File: src/rtl/multi_pulse_stretch.sv
// Multi-channel debug pulse stretcher: optional input synchroniser, per-channel
// polarity, rising-edge detect, fixed-length stretch, saturating edge counters.
module multi_pulse_stretch #(
  parameter int                 NUM_CH         = 4,
  parameter int                 STRETCH_CYCLES = 10,
  parameter int                 SYNC_STAGES    = 2,
  parameter int                 RETRIGGER      = 0,
  parameter logic [NUM_CH-1:0]  IN_INVERT      = '0,
  parameter int                 CNT_WIDTH      = 8
) (
  input  logic                        clk,
  input  logic                        nReset,
  input  logic [NUM_CH-1:0]           in_pulse,
  input  logic                        clr_counts,
  output logic [NUM_CH-1:0]           out_pulse,
  output logic [NUM_CH*CNT_WIDTH-1:0] edge_count,
  output logic [NUM_CH-1:0]           overrun
);

  localparam int CW = (STRETCH_CYCLES > 1) ? $clog2(STRETCH_CYCLES) : 1;
  localparam logic [CW-1:0]        RELOAD  = CW'(STRETCH_CYCLES - 1);
  localparam logic [CNT_WIDTH-1:0] CNT_MAX = '1;

  logic [NUM_CH-1:0]    x;
  logic [NUM_CH-1:0]    s;
  logic [NUM_CH-1:0]    p;
  logic [NUM_CH-1:0]    rise;
  logic [NUM_CH-1:0]    out_q;
  logic [NUM_CH-1:0]    ovr_q;
  logic [CW-1:0]        cnt_q [NUM_CH];
  logic [CNT_WIDTH-1:0] ec_q  [NUM_CH];

  // Inversion happens before synchronisation so every channel sees active-high.
  assign x = in_pulse ^ IN_INVERT;

  generate
    if (SYNC_STAGES == 0) begin : g_nosync
      assign s = x;
    end else begin : g_sync
      logic [NUM_CH-1:0] sync_q [SYNC_STAGES];
      always_ff @(posedge clk or negedge nReset) begin
        if (!nReset) begin
          for (int k = 0; k < SYNC_STAGES; k++) sync_q[k] <= '0;
        end else begin
          sync_q[0] <= x;
          for (int k = 1; k < SYNC_STAGES; k++) sync_q[k] <= sync_q[k-1];
        end
      end
      assign s = sync_q[SYNC_STAGES-1];
    end
  endgenerate

  // p resets low, so an input held asserted through reset yields one pulse.
  always_ff @(posedge clk or negedge nReset) begin
    if (!nReset) p <= '0;
    else         p <= s;
  end

  assign rise = s & ~p;

  always_ff @(posedge clk or negedge nReset) begin
    if (!nReset) begin
      out_q <= '0;
      for (int i = 0; i < NUM_CH; i++) cnt_q[i] <= '0;
    end else begin
      for (int i = 0; i < NUM_CH; i++) begin
        if (rise[i] && (!out_q[i] || (RETRIGGER != 0))) begin
          out_q[i] <= 1'b1;
          cnt_q[i] <= RELOAD;
        end else if (out_q[i]) begin
          // Non-retriggering edges during a pulse fall through to the countdown.
          if (cnt_q[i] == '0) out_q[i] <= 1'b0;
          else                cnt_q[i] <= cnt_q[i] - CW'(1);
        end
      end
    end
  end

  always_ff @(posedge clk or negedge nReset) begin
    if (!nReset) begin
      ovr_q <= '0;
      for (int i = 0; i < NUM_CH; i++) ec_q[i] <= '0;
    end else begin
      for (int i = 0; i < NUM_CH; i++) begin
        if (clr_counts) begin
          // An edge coinciding with the clear is kept rather than dropped.
          ec_q[i]  <= rise[i] ? CNT_WIDTH'(1) : '0;
          ovr_q[i] <= rise[i] & out_q[i];
        end else begin
          if (rise[i] && (ec_q[i] != CNT_MAX)) ec_q[i] <= ec_q[i] + CNT_WIDTH'(1);
          if (rise[i] && out_q[i])             ovr_q[i] <= 1'b1;
        end
      end
    end
  end

  generate
    for (genvar g = 0; g < NUM_CH; g++) begin : g_pack
      assign edge_count[g*CNT_WIDTH +: CNT_WIDTH] = ec_q[g];
    end
  endgenerate

  assign out_pulse = out_q;
  assign overrun   = ovr_q;

endmodule

File: config.mk
export PLATFORM = ihp-sg13g2
export DESIGN_NAME = multi_pulse_stretch
export DESIGN_NICKNAME = d
export VERILOG_FILES = /design/src/rtl/multi_pulse_stretch.sv
export SDC_FILE = /design/constraint.sdc
export NUM_CORES = 1
export LEC_CHECK = 0
export ABC_AREA = 1
export BUFFER_PORTS_ARGS = -buffer_cell sg13g2_buf_2
export CAP_MARGIN = 20
export CORE_MARGIN = 24
export CORE_UTILIZATION = 55
export DETAILED_ROUTE_END_ITERATION = 7
export GPL_ROUTABILITY_DRIVEN = 0
export MAX_ROUTING_LAYER = Metal4
export PLACE_DENSITY_LB_ADDON = 0.12
export SLEW_MARGIN = 20
export SYNTH_ARGS = -nofsm -noshare
export SYNTH_HDL_FRONTEND = slang
export SYNTH_SLANG_ARGS = --single-unit
export TNS_END_PERCENT = 20
File: constraint.sdc
create_clock -name clk -period 1.34 [get_ports clk]
set_clock_uncertainty 0.05 [all_clocks]
set_input_delay 0.134 -clock clk [delete_from_list [all_inputs] [get_ports clk]]
set_output_delay 0.134 -clock clk [all_outputs]
set_load 0.005 [all_outputs]
* After elaboration in Yosys (flattened, before gate mapping) *
Index checks and enable logic that the tools add are counted.

cells by class
  $add $sub $neg = 8
  multiply operators = 0
  divide/modulo/power cells = 0
  $lt $le $gt $ge = 0
  equal/unequal tests = 8
  shift-type cells = 0
  mux-type cells = 44
  bitwise gates (word level) = 6
  reduce and logical (&&, ||, !) cells = 36

operator list
  operator             number
  $mux 8               8
  $mux 4               12
  $add 8x1->8 const B  4
  $ne 8x8->1 const B   4
  $mux 1               24
  $reduce_bool 2->1    12
  $logic_not 4->1      4
  $sub 4x1->4 const B  4
  $logic_and 1x1->1    12
  $ne 2x2->1 const B   4
  $reduce_and 2->1     4
  $and 1x1->1          4
  $and 4x4->4          1
  $logic_not 1->1      4
  $not 4->4            1

storage, ports and cells
  register bits after elaboration = 68
  latch bits = 0
  memory bits (writable) = 0
  memory bits (read-only) = 0
  input port bits = 7
  output and inout bits = 40
  word-level logic and storage cells = 118
  memories = 0

* Longest topological paths before layout *
  depth in word-level cells = 5
  depth in mapped cells = 11
  gate-level depth less buffers = 11

* Worst setup path before layout *
OpenSTA, ideal clock, no wires.

  path type = register to register
  start point = reg ec_q (netlist bit edge_count[16])
  end point = reg ec_q (netlist bit edge_count[16])
  data arrival time = 956 ps
  data required time = 1171 ps
  setup slack = 215 ps
  cell stages (with the launch flop) = 8
  path buffers = 0
  period minus slack after synthesis = 1125 ps
  cell sequence = dfrbpq_1 -> nand3_1 -> nor3_2 -> nand4_1 -> nand2_2 -> nand2_2 -> nand2_1 -> nand2_1

between the ends
  cells in the longest elaborated chain, start to end = 3
  elaborated cells on any way between the ends = 6
  classes of those cells = add/sub (1); eq/ne (1); mux (2); reduce/logical (2)

RTL lines
  item                                                RTL line  text
  start: declaration                                  31        logic [CNT_WIDTH-1:0] ec_q [NUM_CH];
  start signal: indexed assignment                    87        ec_q[i] <= rise[i] ? CNT_WIDTH'(1) : '0;
  $add 8x1->8 / $ne 8x8->1 (equally long branches)    90        if (rise[i] && (ec_q[i] != CNT_MAX)) ec_q[i] <= ec_q[i] + CNT_WIDTH'(1);
  $mux 8 / $logic_and 1x1->1 (equally long branches)  90
  $mux 8 / $reduce_bool 2->1 (equally long branches)  n/a

Parallel ways exist; a longest one is shown, timed or not. The select of a mux whose other input is x is not followed.
A chain may end at the register's enable or synchronous reset.

* Worst setup path after layout *
  start point = reg ec_q (netlist bit edge_count[0])
  end point = reg ec_q (netlist bit edge_count[4])

Same word-level chain as after synthesis.

==> impl_results.md <==
* Worst setup SP type: register
* Largest net degree at the start of global routing at 17
* Via count of the first global-routing pass at 2653
* Top cells by area in the synthesized netlist: sg13g2_dfrbpq_1, sg13g2_nand2_1, sg13g2_nand3_1
* 1st-pass router iterations at 4
* Netlist area before placement at 0.005723 mm^2
* Well Taps at 0
* Worst Path Required at 1.50 ns
* Placement-stage cell area at 0.006312 mm^2
* Vertical die dimension at 150.0 um
* Static leakage at 0.2336 uW
* Dominant combinational cell family by area after synthesis: simple AND/OR/NAND/NOR gates
* Synth Instances at 370
* Setup TNS after final layout at 0 ns
* Routed length per instance at 20.44 um
* Library cell used as clock root buffer: sg13g2_buf_4
* Via-per-instance ratio at 5.562
* Setup repair after global routing missed its margin: no
* Peak fanout along the critical path at 5
* Multiplexer share of the synthesized area at 0%
* Latest clock arrival within the worst-skew pair at 0.33 ns
* Worst-path clk slew at 0.03 ns
* Share of the clock period used by the worst path at 90.75%
* Crit path time final at 1.216 ns
* Initial cell density of the core at 57.22%
* Pins over their fanout limit at 1
* Core area at 0.01000 mm^2
* Type of the tightest min-delay check: in -> reg
* Clock share of power at 26.3%
* Post-CTS setup buffers at 0
* Number of distinct library cells after synthesis at 20
* Share of Yosys cell area claimed by the top area cell type at 58.21%
* Kind of critical path: reg -> reg
* Count of final hold-check violations at 0
* Maximum clock rate at 822.4 MHz
* Initial antenna violation count at 0
* Sum of overflow across all layers after global routing at 0
* Flop and latch count out of synthesis at 68
* Fin. max-slew vios at 0
* Wire length of the first global-routing pass at 15860 um
* Antenna diode count at 0
* Layout Cell Area excl Fill at 0.006858 mm^2
* Total via count after detailed routing at 2631
* Failing checks: fanout limit
* Dominant cell type by area after synthesis: sg13g2_dfrbpq_1
* Number of buffers created by CTS at 17
* Count of nets left with antenna violations after detail routing at 0
* Number of primary I/O pins at 47
* Outcome: finished, violations left
* Htree depth at 4
* Amount of wire on Metal3 after detailed routing at 4057 um
* CTS Buffer Depth at 2
* Clock sinks at 68
* Headroom to the max-slew limit at 87.69%
* Fraction of synthesized cell area in xor and xnor cells at 0.7609%
* Layout net count at 470
* VDD IR max at 9335 uV
* Compound-gate portion of the synthesized area at 5.866%
* Iteration-0 DRC count of the detailed router at 154
* Global-route total usage across every layer at 8.754%
* CTS tree: built
* Worst-case setup slack after placement at 0.07766 ns
* Syn_nets at 377
* Max-capacitance violation count at 0
* Crit path capture type: register
* Average cell area after synthesis at 15.47 um^2
* Die width at 150.0 um
* Number of failing setup endpoints in the final timing report at 0
* Total routed wire length on the Metal2 layer at 5432 um
* Synth-to-Final Area Change at 19.85%
* Detailed Place HPWL at 7422 um
* IO buf count at 46
* Post-layout worst setup margin at 0.1240 ns
* Net Switching at 1174 uW
* Total detailed-routing wirelength at 9666 um
* Fraction of layout cells with a size suffix above 1 at 16.70%
* Power density over cell area at 823.3 mW/mm^2
* Fraction of power spent switching nets at 20.79%
* Combinational fraction of design power at 13.6%
* Design internal power at 4473 uW
* Die Outline Area at 0.02250 mm^2
* Number of warnings issued by yosys at 1
* Endpoint arrival time on the critical path at 1.38 ns
* Num rows at 26
* Sequential fraction of the synthesis area at 58.21%
* Post-route DRC at 0
* Worst slew pin tran at 0.3087 ns
* Sequential share of power at 60.2%
* Post-synthesis share of cell area spent on and, or, nand and nor gates at 28.76%
* Metal4 layer wire length in the routed design at 176 um
==> cell type report <==
type	instances	area (um^2)
clock inverters	12	65.32
flip-flops and latches	68	3331
multi-input cells	238	2032
clock buffers	17	391.9
fillers	505	3143
inverters	57	312.1
repair buffers	81	725.8
==> cells in the mapped netlist (all sizes together) <==
master	count
nand2	82
dfrbpq	68
inv	57
nand3	36
nor2	32
nor3	26
o21ai	23
a21oi	14
nor2b	10
buf	7
nand4	7
and2	2
nand3b	2
xor2	2
and3	1
xnor2	1
==> critical path, stage by stage (launching register included) <==
cell and delay (ns):
sg13g2_dfrbpq_1 0.22, sg13g2_nand2_1 0.07, sg13g2_inv_1 0.05, sg13g2_nand2_1 0.08
sg13g2_nor2b_2 0.09, sg13g2_nand2_2 0.09, sg13g2_nor2_1 0.09, sg13g2_nand2_1 0.09
sg13g2_nand2_2 0.07, sg13g2_nand2_1 0.10, sg13g2_nand2_1 0.06, sg13g2_nand2_1 0.05
==> power by group through the flow <==
stage / Sequential [uW] / Clock (uW) / Combinational [uW]
after floorplan: 3390 / 0 / 488
after global placement: 3410 / 0 / 721
after detailed placement: 3420 / 0 / 761
after CTS: 3400 / 1510 / 772
after global routing: 3430 / 1610 / 880
final: 3400 / 1480 / 766
==> what timing repair did <==
item,4_1_cts,5_1_grt
endpoints found under the setup margin,0,3
resized for setup,0,2
hold endpoints to repair,6,0
hold buffers,5,0
==> metal layers <==
| metal | up-vias | GRT usage (%) | share of wire [%] |
|---|---|---|---|
| Metal5 | - | - | 0 |
| Metal1 | 1438 | - | - |
| Metal3 | 39 | 9.136 | 42 |
| Metal2 | 1154 | 16.97 | 56 |
| Metal4 | 0 | 0.04134 | 1.8 |
==> through the flow <==
stage	utilization [%]	hold slack (ns)	instances	power (uW)
finish	68.58	0.01842	473	5647
global route	68.58	0.008863	473	5920
CTS	68.51	0.005638	473	5683
detailed placement	63.12	0.1342	439	4182
global placement	63.12	0.1338	439	4135
floorplan	-	0.1162	370	3878
==> state kept, by name, indices dropped and copies added, names as in the netlist <==
register / cells
cnt_q: 16
s: 4
edge_count: 32
overrun: 4
p: 4
out_pulse: 4
g_sync.sync_q: 4
==> cells by family after synthesis <==
| kind of cell | Yosys count |
|---|---|
| AO/OA/AOI/OAI | 37 |
| XOR/XNOR | 3 |
| buffers and inverters | 64 |
| flip-flops | 68 |
| AND/OR/NAND/NOR | 198 |
==> final timing paths <==
path | startpoint | to | slack [ns] | depth (start not counted)
setup / recovery | edge_count[0] | edge_count[4] | 0.12 | 11
hold reg to reg | g_sync.sync_q[5] | s[1] | 0.14 | 0
min in group asynchronous | nReset | s[2] | 0.36 | 2
hold / removal | clr_counts | edge_count[28] | 0.02 | 4
max in group asynchronous | nReset | overrun[3] | 0.48 | 4
setup reg to reg | edge_count[0] | edge_count[4] | 0.12 | 11
==> layout by cell type, fill, tap and decap left out, types with 2 or more instances in the layout <==
cell,instances
sg13g2_dlygate4sd3_1,5
sg13g2_dfrbpq_1,68
sg13g2_nand3b_1,2
sg13g2_xor2_1,2
sg13g2_o21ai_1,23
sg13g2_nand2_1,74
sg13g2_buf_1,25
sg13g2_buf_8,16
sg13g2_a21oi_1,14
sg13g2_inv_1,68
sg13g2_and2_1,2
sg13g2_buf_2,51
sg13g2_nand2_2,8
sg13g2_nand3_1,36
sg13g2_nor2b_1,9
sg13g2_nand4_1,7
sg13g2_nor3_1,25
sg13g2_nor2_1,32
No activity file was read; power rests on OpenSTA's default activity.
